<file path="src/rtl/audio_pkg.sv">
// Shared types and timing constants for the audio capture path.
// Holds the recorder state encoding, SRAM write-cycle lengths and I2S framing constants.
package audio_pkg;

    typedef enum logic [2:0] {
        IDLE,
        ARM,
        SHIFT,
        WR_SETUP,
        WR_PULSE,
        WR_HOLD,
        DONE
    } rec_state_e;

    localparam int unsigned WR_SETUP_CYC = 1;
    localparam int unsigned WR_PULSE_CYC = 2;
    localparam int unsigned WR_HOLD_CYC  = 1;

    localparam int unsigned SAMPLE_BITS  = 16;
    localparam int unsigned SKIP_BITS    = 1;

    function automatic logic is_write_state(input rec_state_e s);
        return (s == WR_SETUP) || (s == WR_PULSE) || (s == WR_HOLD);
    endfunction

endpackage

</file>
<file path="src/rtl/audio_recorder_adc.sv">
// WM8731 ADC left-channel deserializer: synchronizes the codec pins onto clk,
// detects BCLK rises / ADCLRCK falls and shifts in one MSB-first sample per frame.
module adc_deserializer
    import audio_pkg::*;
#(
    parameter int DATA_W      = 16,
    parameter int SYNC_STAGES = 2
) (
    input  logic              clk,
    input  logic              rst_n,
    input  logic              bclk,
    input  logic              adclrck,
    input  logic              adcdat,
    output logic              frame_start,
    output logic              sample_valid,
    output logic [DATA_W-1:0] sample
);

    logic [SYNC_STAGES-1:0] bclk_sync;
    logic [SYNC_STAGES-1:0] lrck_sync;
    logic [SYNC_STAGES-1:0] dat_sync;
    logic                   bclk_prev;
    logic                   lrck_prev;
    logic                   bclk_rise;
    logic                   lrck_fall;
    logic                   dat_bit;
    logic                   armed;
    logic [1:0]             skip_cnt;
    logic [4:0]             bit_cnt;
    logic [DATA_W-1:0]      shift_q;
    logic                   take_bit;

    // Edge pulses are registered so a pin edge appears SYNC_STAGES+1 cycles later.
    always_ff @(posedge clk or negedge rst_n) begin
        if (!rst_n) begin
            bclk_sync <= '0;
            lrck_sync <= '0;
            dat_sync  <= '0;
            bclk_prev <= 1'b0;
            lrck_prev <= 1'b0;
            bclk_rise <= 1'b0;
            lrck_fall <= 1'b0;
            dat_bit   <= 1'b0;
        end else begin
            bclk_sync <= {bclk_sync[SYNC_STAGES-2:0], bclk};
            lrck_sync <= {lrck_sync[SYNC_STAGES-2:0], adclrck};
            dat_sync  <= {dat_sync[SYNC_STAGES-2:0], adcdat};
            bclk_prev <= bclk_sync[SYNC_STAGES-1];
            lrck_prev <= lrck_sync[SYNC_STAGES-1];
            bclk_rise <= bclk_sync[SYNC_STAGES-1] & ~bclk_prev;
            lrck_fall <= ~lrck_sync[SYNC_STAGES-1] & lrck_prev;
            dat_bit   <= dat_sync[SYNC_STAGES-1];
        end
    end

    // sample/sample_valid is a one-cycle strobe with no backpressure: the
    // consumer takes it in the valid cycle or loses it. frame_start likewise.
    assign take_bit     = bclk_rise && armed && (skip_cnt == 2'd0);
    assign sample_valid = take_bit && (bit_cnt == 5'(SAMPLE_BITS - 1));
    assign sample       = {shift_q[DATA_W-2:0], dat_bit};
    assign frame_start  = lrck_fall;

    always_ff @(posedge clk or negedge rst_n) begin
        if (!rst_n) begin
            armed    <= 1'b0;
            skip_cnt <= 2'd0;
            bit_cnt  <= 5'd0;
            shift_q  <= '0;
        end else if (lrck_fall) begin
            armed    <= 1'b1;
            skip_cnt <= 2'(SKIP_BITS);
            bit_cnt  <= 5'd0;
        end else if (bclk_rise && armed) begin
            if (skip_cnt != 2'd0) begin
                skip_cnt <= skip_cnt - 2'd1;
            end else begin
                shift_q <= sample;
                bit_cnt <= bit_cnt + 5'd1;
                if (sample_valid) begin
                    armed <= 1'b0;
                end
            end
        end
    end

endmodule

</file>
<file path="src/rtl/audio_recorder.sv">
// Recorder control: writes each captured left-channel sample to consecutive
// SRAM words from address 0 and reports the end address to playback.
module audio_recorder
    import audio_pkg::*;
#(
    parameter int ADDR_W      = 18,
    parameter int DATA_W      = 16,
    parameter int SYNC_STAGES = 2
) (
    input  logic              CLK50,
    input  logic              RESET_N,
    input  logic              REC_EN,
    input  logic              PAUSE,
    input  logic              STOP,
    input  logic              BCLK,
    input  logic              ADCLRCK,
    input  logic              ADCDAT,
    output logic [ADDR_W-1:0] SRAM_ADDR,
    output logic [DATA_W-1:0] SRAM_DQ_OUT,
    output logic              SRAM_DQ_OE,
    output logic              SRAM_WE_N,
    output logic              SRAM_CE_N,
    output logic              SRAM_OE_N,
    output logic              SRAM_UB_N,
    output logic              SRAM_LB_N,
    output logic [ADDR_W-1:0] END_ADDR,
    output logic              BUSY,
    output logic              FULL,
    output rec_state_e        dbg_state
);

    rec_state_e        state, state_n;
    logic [1:0]        wait_cnt;
    logic              rec_en_d;
    logic              stop_pend;
    logic              rec_start;
    logic              end_req;
    logic              phase_last;
    logic              frame_start;
    logic              sample_valid;
    logic [DATA_W-1:0] sample;
    logic [ADDR_W-1:0] addr_q;
    logic [ADDR_W-1:0] end_addr_q;
    logic [DATA_W-1:0] data_q;
    logic              we_n_q;
    logic              dq_oe_q;
    logic              busy_q;
    logic              full_q;

    adc_deserializer #(
        .DATA_W      (DATA_W),
        .SYNC_STAGES (SYNC_STAGES)
    ) u_adc (
        .clk          (CLK50),
        .rst_n        (RESET_N),
        .bclk         (BCLK),
        .adclrck      (ADCLRCK),
        .adcdat       (ADCDAT),
        .frame_start  (frame_start),
        .sample_valid (sample_valid),
        .sample       (sample)
    );

    assign rec_start = REC_EN & ~rec_en_d;
    assign end_req   = STOP | ~REC_EN;

    always_comb begin
        state_n    = state;
        phase_last = 1'b0;
        case (state)
            IDLE:     if (rec_start) state_n = ARM;
            ARM: begin
                if (end_req)                    state_n = DONE;
                else if (frame_start && !PAUSE) state_n = SHIFT;
            end
            SHIFT: begin
                if (end_req)           state_n = DONE;
                else if (sample_valid) state_n = WR_SETUP;
            end
            WR_SETUP: begin
                phase_last = (wait_cnt == 2'(WR_SETUP_CYC - 1));
                if (phase_last) state_n = WR_PULSE;
            end
            WR_PULSE: begin
                phase_last = (wait_cnt == 2'(WR_PULSE_CYC - 1));
                if (phase_last) state_n = WR_HOLD;
            end
            WR_HOLD: begin
                // A stop seen anywhere in the write cycle takes effect only here.
                phase_last = (wait_cnt == 2'(WR_HOLD_CYC - 1));
                if (phase_last)
                    state_n = (addr_q == '1 || stop_pend || end_req) ? DONE : ARM;
            end
            DONE:     state_n = IDLE;
            default:  state_n = IDLE;
        endcase
    end

    always_ff @(posedge CLK50 or negedge RESET_N) begin
        if (!RESET_N) begin
            state      <= IDLE;
            wait_cnt   <= 2'd0;
            rec_en_d   <= 1'b0;
            stop_pend  <= 1'b0;
            addr_q     <= '0;
            end_addr_q <= '0;
            data_q     <= '0;
            we_n_q     <= 1'b1;
            dq_oe_q    <= 1'b0;
            busy_q     <= 1'b0;
            full_q     <= 1'b0;
        end else begin
            state     <= state_n;
            rec_en_d  <= REC_EN;
            wait_cnt  <= (state_n == state) ? wait_cnt + 2'd1 : 2'd0;
            we_n_q    <= (state_n != WR_PULSE);
            dq_oe_q   <= is_write_state(state_n);
            busy_q    <= (state_n != IDLE);
            stop_pend <= is_write_state(state_n) && (stop_pend || end_req);
            if (state == IDLE && rec_start) begin
                addr_q     <= '0;
                end_addr_q <= '0;
                full_q     <= 1'b0;
            end
            if (state == SHIFT && state_n == WR_SETUP) begin
                data_q <= sample;
            end
            if (state == WR_HOLD && phase_last) begin
                addr_q     <= addr_q + ADDR_W'(1);
                end_addr_q <= addr_q + ADDR_W'(1);
                if (addr_q == '1) full_q <= 1'b1;
            end
        end
    end

    assign SRAM_ADDR   = addr_q;
    assign SRAM_DQ_OUT = data_q;
    assign SRAM_DQ_OE  = dq_oe_q;
    assign SRAM_WE_N   = we_n_q;
    assign SRAM_CE_N   = ~busy_q;
    assign SRAM_OE_N   = 1'b1;
    assign SRAM_UB_N   = ~busy_q;
    assign SRAM_LB_N   = ~busy_q;
    assign END_ADDR    = end_addr_q;
    assign BUSY        = busy_q;
    assign FULL        = full_q;
    assign dbg_state   = state;

endmodule

</file>
<file path="config.mk">
export PLATFORM = ihp-sg13g2
export DESIGN_NAME = audio_recorder
export DESIGN_NICKNAME = d
export VERILOG_FILES = /design/src/rtl/audio_pkg.sv /design/src/rtl/audio_recorder_adc.sv /design/src/rtl/audio_recorder.sv
export SDC_FILE = /design/constraint.sdc
export NUM_CORES = 1
export LEC_CHECK = 0
export BUFFER_PORTS_ARGS = -buffer_cell sg13g2_buf_2
export CORE_MARGIN = 25
export CORE_UTILIZATION = 45
export DETAILED_ROUTE_END_ITERATION = 16
export PLACE_DENSITY = 0.68
export SLEW_MARGIN = 20
export SYNTH_ARGS = -nofsm -noshare
export SYNTH_HDL_FRONTEND = slang
export SYNTH_SLANG_ARGS = --single-unit
</file>
<file path="constraint.sdc">
create_clock -name CLK50 -period 1.65 [get_ports CLK50]
set_input_delay 0.0825 -clock CLK50 [delete_from_list [all_inputs] [get_ports CLK50]]
set_output_delay 0.0825 -clock CLK50 [all_outputs]
set_load 0.005 [all_outputs]
</file>
======== Word level (Yosys, flattened, before mapping) ========
Cells that the tools add are included.
storage, ports and cells
  output and inout port bits .............. 63
  input bits .............................. 8
  flip-flop bits (word level) ............. 79
cells by class
  $add $sub $neg .......................... 4
  equality and inequality tests ........... 14
  reductions and logical operators ........ 28
  bitwise gates (word level) .............. 11
  multiplexer cells ....................... 27
operator list
  operator               count
  $mux 18                2
  $mux 3                 9
  $add 18x1->18 const B  1
  $eq 18x18->1 const B   1
  $pmux 3 s6             1
  $mux 5                 3
  $eq 3x3->1 const B     4
  $reduce_bool 2->1      5
  $eq 3x2->1 const B     3
  $logic_and 1x1->1      8
  $mux 2                 4
  $mux 1                 7
  $not 1->1              7
  $reduce_and 3->1       2
  $add 5x1->5 const B    1
  $eq 5x4->1 const B     1
  $logic_or 1x1->1       5
  $logic_not 2->1        2
  $reduce_and 2->1       2
  $and 1x1->1            3
  $eq 3x1->1 const B     1
  $eq 3x3->1             1
  $logic_not 3->1        1
  $ne 3x3->1 const B     1
  9 further kinds        9

======== Logic depth before layout (Yosys ltp) ========
Gate-level depths: netlist (run 1).
  depth in word-level cells ............... 10
  depth in mapped cells ................... 7

======== By module ========
A second synthesis (run 1) with hierarchy kept.
unflattened totals
  cells, all modules ...................... 347
  area, all modules ....................... 6662.4 µm²
modules (own cells, without submodules)
  module            cells each  area an instance (µm²)  times used
  audio_recorder    256         4260.2                  1
  adc_deserializer  91          2402.3                  1

======== Least setup slack after synthesis (run 1) ========
OpenSTA, ideal clock, no wires.
  path kind ............................... reg2reg
  start point ............................. reg, netlist name END_ADDR[0]
  end point ............................... reg wait_cnt[1]
  setup slack ............................. 0.376 ns
  stages on the path, launching flop included .. 7
  data required time ...................... 1.521 ns
  arrival time ............................ 1.145 ns
  clock period less this slack ............ 1.274 ns
  cells stage by stage .................... dfrbpq_1 > nand4_1 > nor3_2 > a221oi_1 > nand3b_1 > xnor2_1 > nor3_1
RTL lines
  item                  RTL line               RTL
  to (signal assigned)  audio_recorder.sv:115  wait_cnt <= (state_n == state) ? wait_cnt + 2'd1 : 2'd0;
  to (decl)             audio_recorder.sv:33   logic [1:0] wait_cnt;

==> results.json, run 1 <==
{
  "status": "finished, violations left",
  "violations": "fanout limit",
  "ir_worst_vdd_v": 0.006859,
  "fmax_ghz": 0.6923,
  "ys_seq_area_share_pct": 60.70,
  "antenna_found_initial": 0,
  "ctsHoldBuffers": 5,
  "layout_min_cycle_time_ns": 1.444,
  "cp.required_ns": 1.84,
  "track_usage_pct": 5.571,
  "clock_skew_ns": 0.008692,
  "ys_seq_elements": 79,
  "p_per_area_nw_per_um2": 683.8,
  "hold_path.class": "input pin to register",
  "maxSlewHeadroom_pct": 87.97,
  "holdWs_ns": 0.1197,
  "maxSlewViolCount": 0,
  "final_hold_viol_count": 0,
  "cts-root-buf": "buf_4",
  "port_buffers": 69,
  "grt_pass1_wl_um": 17740,
  "area_growth_pct": 17.59,
  "dr_total_vias": 2572,
  "fin_util_pct": 53.96,
  "synth_top_area_share_pct": 60.70,
  "nets": 422,
  "clock-sinks": 79,
  "hpwl_um": 8908,
  "power.total_mw": 5.127,
  "final_layout_size_suffix_gt1_share_pct": 22.52,
  "numCtsBuffers": 17,
  "synthTopCellsByArea": "dfrbpq_1 (61%), mux2_1 (9.4%), o21ai_1 (4.0%), buf_1 (3.3%), nor2_1 (2.3%)",
  "start_kind": "register",
  "fillers": 727,
  "wl_metal2_um": 5873,
  "cts_buffer_depth": 2,
  "syn_avg_cell_area_um2": 19.99,
  "synth_nets": 327,
  "syn_inst": 319,
  "synth_common_cells": "dfrbpq_1 (79), mux2_1 (33), buf_1 (29)",
  "wl_per_cell_um": 27.79,
  "critPathKind": "register to register",
  "dp_cells": 390,
  "fin_tns_setup_ns": 0,
  "io_pins": 71,
  "synth-main-ff-cell": "dfrbpq_1",
  "cts.clk_slew.worst_paths_ns": 0.04,
  "wl_um": 11480,
  "start_util_pct": 45.89,
  "ctsResizeCount": 0,
  "core_um2": 13890,
  "cts_setup_buffers": 0,
  "worst_slew_pin_slew_ns": 0.3018,
  "setup_viol": 0,
  "critPathCaptureType": "register",
  "rsz0062_at_grt": "no",
  "synth_area_um2": 6376,
  "cp_max_fo": 5,
  "drt.antenna.violating_nets": 0,
  "drt_pre_antenna_iters": 6,
  "clk_latency_ns": 0.33,
  "yosysMostFrequentCell": "dfrbpq_1",
  "tap_cells": 0,
  "ys_warn_count": 1,
  "grt_max_degree": 17,
  "routed-wl-metal4_um": 194,
  "antenna_cells": 0,
  "grt_pass1_vias": 2670,
  "instances_no_fill": 413,
  "rows": 31,
  "fin_crit_sh_pct": 87.54,
  "drc": 0,
  "synth_largest_area_cell": "dfrbpq_1",
  "viasPerCell": 6.228,
  "htree_levels": 4,
  "dr_wl_metal3_um": 5408,
  "max_cap_violations": 0,
  "gp_congestion": 0.5146,
  "drv_fanout": 1,
  "worst_ep_arrival_time_ns": 1.64,
  "drtIter0Drc": 112,
  "grt_overflow_total": 0,
  "cts_tree": "done",
  "p_leak_nw": 451.9,
  "fp.dieW_um": 169.0,
  "dieArea_um2": 28570,
  "synth_cell_types": 30,
  "chipHeight_um": 169.0
}
[per-layer routing]
layer   up-vias  share of wire [%]  GRT usage [%]
Metal2     1175                 51          13.03
Metal1     1344                  -              -
Metal5        -                  0              0
Metal4        0                1.7              0
Metal3       53                 47          9.605
[flip-flops by register name (all words and copies together), names as in the netlist, 2 cells and up]
signal / count
END_ADDR: 18
SRAM_DQ_OUT: 16
dbg_state: 3
u_adc.bclk_sync: 2
u_adc.bit_cnt: 5
u_adc.dat_sync: 2
u_adc.lrck_sync: 2
u_adc.shift_q: 15
u_adc.skip_cnt: 2
wait_cnt: 2
[placed cells by master, fill, tap and decap left out, types with 6 or more instances in the layout]
master,synthesis,routed
a21oi_1,12,12
nor2b_1,8,8
buf_1,29,33
buf_8,0,16
mux2_1,33,33
nor2_1,20,20
nand4_1,7,7
nand2_1,18,18
inv_1,11,12
nand3_1,13,13
buf_2,4,70
o21ai_1,28,28
dfrbpq_1,79,79
nor3_1,7,7
nand2b_1,6,6
[layout make-up]
type | count | area [um2] | area share (%)
clock buffers | 17 | 391.9 | 5.227
clock inverters | 1 | 5.443 | 0.07260
inverters | 11 | 59.88 | 0.7986
multi-input cells | 195 | 2192 | 29.24
flip-flops and latches | 79 | 3870 | 51.62
tie cells | 1 | 7.258 | 0.09681
repair buffers | 109 | 970.7 | 12.95
[power breakdown]
group	internal [mW]	switching, mW	total, mW
Sequential	2.94	0.172	3.11
Clock	0.731	0.474	1.20
Combinational	0.384	0.429	0.813
[logic make-up (layout without fill, tap and decap cells)]
group                  count (synthesis)  count (layout)  synth area share (%)
XOR/XNOR                               9               9                 2.049
AO/OA/AOI/OAI                         50              50                 7.711
other                                  1               1                0.1138
flip-flops                            79              79                 60.70
buffers and inverters                 44             138                 4.809
multiplexers                          33              33                 9.391
AND/OR/NAND/NOR                      103             103                 15.22
[worst paths after layout]
kind	depth (start not counted)	start	slack [ns]	end
max	6	END_ADDR[14]	0.21	wait_cnt[1]
min	5	STOP	0.12	SRAM_DQ_OE
max reg2reg	6	END_ADDR[14]	0.21	wait_cnt[1]
min reg2reg	0	u_adc.dat_sync[1]	0.19	u_adc.dat_bit
max in group asynchronous	4	RESET_N	0.86	u_adc.shift_q[14]
min in group asynchronous	2	RESET_N	0.32	END_ADDR[2]
[stage by stage]
step	instance area [um2]	setup slack [ns]
floorplan	6376	0.3755
global placement	7018	0.3072
detailed placement	7018	0.2222
CTS	7497	0.2226
global route	7497	0.05430
finish	7497	0.2056
[worst max-delay path: stages (launching register included)]
cell and delay (ns):
dfrbpq_1 0.23, nand4_1 0.30, nor4_1 0.20, a221oi_1 0.11, nand3b_1 0.20, xnor2_1 0.15, nor3_1 0.12
(Power assumes the default switching activity.)
==> run 2: changes to the inputs <==
--- a/config.mk
+++ b/config.mk
@@ -6,6 +6,7 @@
 export NUM_CORES = 1
 export LEC_CHECK = 0
 export BUFFER_PORTS_ARGS = -buffer_cell sg13g2_buf_2
+export CORE_ASPECT_RATIO = 0.5
 export CORE_MARGIN = 25
 export CORE_UTILIZATION = 45
 export DETAILED_ROUTE_END_ITERATION = 16
==> results.json, run 2 (synthesis gave the netlist of run 1 again) <==
{
  "final_hold_viol_count": 0,
  "worstHoldEndpoint": "stop_pend",
  "antenna_found_initial": 0,
  "final_common_cell": "dfrbpq_1",
  "critPathTopFamily": "simple AND/OR/NAND/NOR gates",
  "path_common_cell": "and4_1",
  "worst_ep_arrival_time_ns": 1.66,
  "area_growth_pct": 23.16,
  "power_switching_mw": 1.211,
  "critPathCaptureType": "register",
  "dr_total_vias": 2598,
  "use_metal3_pct": 8.301,
  "largest_register_ffs": 18,
  "setup_viol": 0,
  "tap_cells": 0,
  "gp_congestion": 0.5160,
  "final_layout_size_suffix_gt1_share_pct": 22.46,
  "p_per_area_nw_per_um2": 761.2,
  "worst_slew_pin_slew_ns": 0.3403,
  "drv_fanout": 1,
  "cts.clk_slew.worst_paths_ns": 0.03,
  "worst-path-stages": 6,
  "wl_metal2_um": 6813,
  "core_um2": 13300,
  "htree_levels": 4,
  "clock_skew_ns": 0.008551,
  "cts_tree": "done",
  "start_util_pct": 47.95,
  "drtIter0Drc": 227,
  "fp.dieW_um": 218.3,
  "hold_depth": 4,
  "p_leak_nw": 401.8,
  "status": "finished, violations left",
  "clock-sinks": 79,
  "r2r_end": "stop_pend",
  "maxSlewHeadroom_pct": 86.43,
  "ir_worst_vdd_v": 0.006166,
  "cts_buffer_depth": 2,
  "cp_max_fo": 7,
  "violations": "fanout limit",
  "cts-root-buf": "buf_8",
  "layout_min_cycle_time_ns": 1.489,
  "hp-start": "STOP",
  "drt.antenna.violating_nets": 0,
  "grt_max_degree": 17,
  "grt_pass1_vias": 2693,
  "combPwrFrac_pct": 13.5,
  "start_kind": "register",
  "path_cells": "and4_1 -> and4_1 -> nand3b_1 -> a21o_1 -> o21ai_1 -> nor2b_1",
  "pwr-share-clk_pct": 34.4,
  "crit_slowest_cell": "and4_1",
  "netSwitchingFraction_pct": 20.27,
  "max_cap_violations": 0,
  "dp_cells": 390,
  "mostFrequentLayoutCells": "dfrbpq_1 (79), buf_2 (70), buf_1 (35), mux2_1 (33), o21ai_1 (28)",
  "io_pins": 71,
  "routed-wl-metal4_um": 202,
  "wl_um": 11930,
  "dieArea_um2": 29290,
  "gr-usage-metal4_pct": 0.1381,
  "rrSetupSlack_ns": 0.16,
  "pwr-share-seq_pct": 52.0,
  "hpwl_um": 9166,
  "fin_crit_sh_pct": 90.25,
  "dr_wl_metal3_um": 4916,
  "numCtsBuffers": 17,
  "nets": 423,
  "critPathKind": "register to register",
  "instances_no_fill": 414,
  "viasPerCell": 6.275,
  "ctsResizeCount": 0,
  "reg2reg_depth": 6,
  "fillers": 666,
  "intPower_mw": 4.766,
  "fmax_ghz": 0.6715,
  "maxSlewViolCount": 0,
  "r2r-start": "END_ADDR[2]",
  "rows": 21,
  "wl_per_cell_um": 28.82,
  "grt_overflow_total": 0,
  "port_buffers": 69,
  "use_metal2_pct": 14.92,
  "busiest_layer": "Metal2",
  "fin_tns_setup_ns": 0,
  "critPathMaxStageDelay_ns": 0.27,
  "cp.required_ns": 1.82,
  "grt_pass1_wl_um": 18680,
  "crit_buf_inv": 0,
  "hold_path.class": "input pin to register",
  "antenna_cells": 0,
  "drc": 0,
  "clk_latency_ns": 0.30,
  "rsz0062_at_grt": "no",
  "drt_pre_antenna_iters": 4,
  "track_usage_pct": 5.626,
  "chipHeight_um": 134.2
}
## run 2: metal layers
metal   share of wire (%)  up-vias
Metal3                 41       49
Metal4                1.7        0
Metal5                  0        -
Metal1                  -     1354
Metal2                 57     1195
## run 2: power groups by stage
stage	clock network (mW)	logic, mW	registers (mW)
after CTS	2.08	0.808	3.11
after global routing	2.17	0.899	3.14
final	2.06	0.808	3.11
after global placement	0	0.775	3.12
after floorplan	0	0.488	3.08
after detailed placement	0	0.803	3.13
## run 2: repair_timing
action                                  4_1_cts  5_1_grt
hold buffers                                  4        0
endpoints found under the setup margin        0        2
hold endpoints to repair                      4        0
setup buffers                                 0        2
## run 2: final cells by class
class / instances / area [um2] / share of cell area [%]
Clock buffer: 17 / 749.3 / 9.543
Inverter: 11 / 59.88 / 0.7625
Tie cell: 1 / 7.258 / 0.09242
Clock inverter: 1 / 5.443 / 0.06932
Multi-Input combinational cell: 195 / 2192 / 27.91
Sequential cell: 79 / 3870 / 49.28
Timing Repair Buffer: 110 / 968.9 / 12.34
## run 2: worst max-delay path by stage
stage,from,endpoint,slack (ns)
after floorplan,END_ADDR[0],wait_cnt[1],0.38
after global placement,END_ADDR[1],stop_pend,0.24
after detailed placement,END_ADDR[2],stop_pend,0.18
after CTS,END_ADDR[11],stop_pend,0.16
after global routing,END_ADDR[2],stop_pend,0.008
final,END_ADDR[2],stop_pend,0.16
## run 2: worst register-to-register path, stage delays in order (launching register included)
cell	delay [ns]
dfrbpq_1	0.25
and4_1	0.24
and4_1	0.27
nand3b_1	0.16
a21o_1	0.17
o21ai_1	0.15
nor2b_1	0.12
## run 2: metrics by stage
| step | area [um2] | utilization [%] | power [mW] | setup slack, ns | hold slack, ns |
|---|---|---|---|---|---|
| floorplan | 6376 | - | 3.569 | 0.3755 | 0.1147 |
| global placement | 7011 | 52.72 | 3.893 | 0.2382 | 0.1741 |
| detailed placement | 7011 | 52.72 | 3.937 | 0.1778 | 0.1749 |
| CTS | 7831 | 58.89 | 6.007 | 0.1612 | 0.1503 |
| global route | 7853 | 59.05 | 6.208 | 0.008164 | 0.1930 |
| finish | 7853 | 59.05 | 5.978 | 0.1608 | 0.1687 |
==> run 3: changes to the inputs <==
--- a/config.mk
+++ b/config.mk
@@ -5,12 +5,13 @@
 export SDC_FILE = /design/constraint.sdc
 export NUM_CORES = 1
 export LEC_CHECK = 0
+export ABC_AREA = 1
 export BUFFER_PORTS_ARGS = -buffer_cell sg13g2_buf_2
 export CORE_ASPECT_RATIO = 0.5
 export CORE_MARGIN = 25
 export CORE_UTILIZATION = 45
 export DETAILED_ROUTE_END_ITERATION = 16
-export PLACE_DENSITY = 0.68
+export PLACE_DENSITY = 0.69
 export SLEW_MARGIN = 20
 export SYNTH_ARGS = -nofsm -noshare
 export SYNTH_HDL_FRONTEND = slang
==> results.json, run 3 <==
{
  "status": "finished, violations left",
  "violations": "fanout limit, setup timing",
  "hold_path.class": "input pin to async pin",
  "p_leak_nw": 380.4,
  "yosysMostFrequentCell": "dfrbpq_1",
  "max_cap_violations": 0,
  "final_common_cell": "dfrbpq_1",
  "drv_fanout": 1,
  "drt_pre_antenna_iters": 6,
  "routed-wl-metal4_um": 156,
  "synth_area_um2": 6236,
  "cp_max_fo": 3,
  "hpwl_um": 8502,
  "worst_ep_arrival_time_ns": 1.89,
  "antenna_cells": 0,
  "area_growth_pct": 26.56,
  "r2r-start": "END_ADDR[2]",
  "dp_cells": 452,
  "rsz0062_at_grt": "yes",
  "fmax_ghz": 0.5803,
  "synth_common_cells": "dfrbpq_1 (79), nand2_1 (72), inv_1 (58)",
  "mostFrequentLayoutCells": "dfrbpq_1 (76), nand2_1 (70), buf_2 (70), inv_1 (57), buf_1 (53)",
  "numCtsBuffers": 17,
  "start_kind": "register",
  "p_per_area_nw_per_um2": 831.0,
  "critPathMaxStageDelay_ns": 0.19,
  "r2r_end": "stop_pend",
  "fin_tns_setup_ns": -0.3424,
  "antenna_found_initial": 0,
  "syn_inst": 378,
  "dieArea_um2": 28840,
  "syn_avg_cell_area_um2": 16.50,
  "ys_warn_count": 1,
  "rows": 21,
  "clock-sinks": 79,
  "grt_pass1_wl_um": 17240,
  "drc": 0,
  "grt_overflow_total": 0,
  "cts_tree": "done",
  "instances_no_fill": 494,
  "path_cells": "nand3_1 -> nor3_2 -> nand4_1 -> nor3_2 -> nand4_1 -> nor3_2 -> nand4_1 -> nand3_1 -> nand2_2 -> nand2_2 -> nand3_1 -> a21oi_1",
  "dr_total_vias": 2689,
  "ys_seq_elements": 79,
  "io_pins": 71,
  "wl_metal2_um": 6033,
  "dr_wl_metal3_um": 4878,
  "worst_slack_ns": -0.07332,
  "synth_nets": 386,
  "maxSlewHeadroom_pct": 86.92,
  "chipHeight_um": 133.2,
  "synth_top_area_share_pct": 62.06,
  "layout_min_cycle_time_ns": 1.723,
  "clk_latency_ns": 0.29,
  "cts-root-buf": "buf_8",
  "viasPerCell": 5.443,
  "critPathCaptureType": "register",
  "cts_buffer_depth": 2,
  "synthTopCellsByArea": "dfrbpq_1 (62%), nand2_1 (8.4%), o21ai_1 (7.1%), inv_1 (5.1%), buf_1 (3.5%)",
  "drt.antenna.violating_nets": 0,
  "ys_seq_area_share_pct": 62.06,
  "core_um2": 13150,
  "cts.clk_slew.worst_paths_ns": 0.03,
  "cp-endpoint": "stop_pend",
  "synth_cell_types": 23,
  "htree_levels": 4,
  "tap_cells": 0,
  "synth_largest_area_cell": "dfrbpq_1",
  "wl_per_cell_um": 22.40,
  "clock_skew_ns": 0.003416,
  "drtIter0Drc": 103,
  "setup_viol": 6,
  "critPathKind": "register to register",
  "rrSetupSlack_ns": -0.07,
  "fp.dieW_um": 216.5,
  "track_usage_pct": 5.284,
  "worst_slew_pin_slew_ns": 0.3281,
  "wl_um": 11070,
  "fin_crit_sh_pct": 104.4,
  "final_layout_size_suffix_gt1_share_pct": 21.05,
  "maxSlewViolCount": 0,
  "grt_max_degree": 17,
  "reg2reg_depth": 12,
  "largest_register_ffs": 18,
  "port_buffers": 69,
  "ir_worst_vdd_v": 0.009507,
  "final_hold_viol_count": 0,
  "cp.required_ns": 1.82,
  "gp_congestion": 0.4917,
  "critPathLaunch": "END_ADDR[2]",
  "grt_pass1_vias": 2721,
  "nets": 489,
  "synth-main-ff-cell": "dfrbpq_1",
  "crit_slowest_cell": "nand4_1",
  "start_util_pct": 47.44
}
-- run 3: per-layer routing --
layer,global-route usage [%],vias to the layer above,part of all wire [%]
Metal1,-,1476,-
Metal2,12.99,1181,55
Metal3,8.627,32,44
Metal4,0.06183,0,1.4
Metal5,0,-,0
-- run 3: what timing repair did --
item	in CTS	in global routing
hold endpoints to repair	4	0
hold buffers	4	0
setup buffers	7	2
endpoints found under the setup margin	6	12
gates resized for setup	1	3
pin swaps	2	0
-- run 3: kinds of logic after synthesis --
family / share of synthesized area, %
simple gates: 18.53
other cells: 0.1164
compound gates: 9.921
buf+inv: 8.554
flops: 62.06
mux: 0.5819
xor+xnor: 0.2328
-- run 3: worst min-delay path by stage --
stage                 start                end  slack, ns  depth (start not counted)
floorplan            REC_EN           rec_en_d       0.11                          0
global placement     ADCDAT  u_adc.dat_sync[0]       0.17                          1
detailed placement   ADCDAT  u_adc.dat_sync[0]       0.17                          1
CTS                 RESET_N        END_ADDR[2]       0.02                          1
global route        RESET_N        END_ADDR[2]       0.02                          1
finish              RESET_N        END_ADDR[2]       0.03                          1
-- run 3: power breakdown --
part           switching [mW]  internal [mW]
combinational           0.584          0.500
sequential              0.187           3.11
clock                   0.632           1.55
total                    1.40           5.15
-- run 3: worst max-delay path: cells and delay by family (launching register included) --
kind | cells | cell delay (ns)
AND/OR/NAND/NOR | 11 | 1.31
flip-flops | 1 | 0.18
AO/OA/AOI/OAI | 1 | 0.09
-- run 3: through the flow --
step	utilization [%]	worst slack [ns]	instance area, um2	total power [mW]	hold slack (ns)
6_report	60.04	-0.07332	7893	6.559	0.03259
2_1_floorplan	-	-0.07402	6245	3.880	0.1147
5_1_grt	60.04	-0.2036	7893	6.857	0.01568
3_3_place_gp	52.62	-0.01615	6916	4.376	0.1740
4_1_cts	60.03	-0.04891	7891	6.621	0.01799
3_5_place_dp	52.62	-0.08804	6916	4.398	0.1742
-- run 3: cell type report --
cell class	instances	area, um2
fill	698	5253
sequential	79	3876
multi-input combinational	210	1836
timing repair buffer	114	997.9
clock buffer	31	851.0
inverter	58	319.3
tie	1	7.258
clock inverter	1	5.443
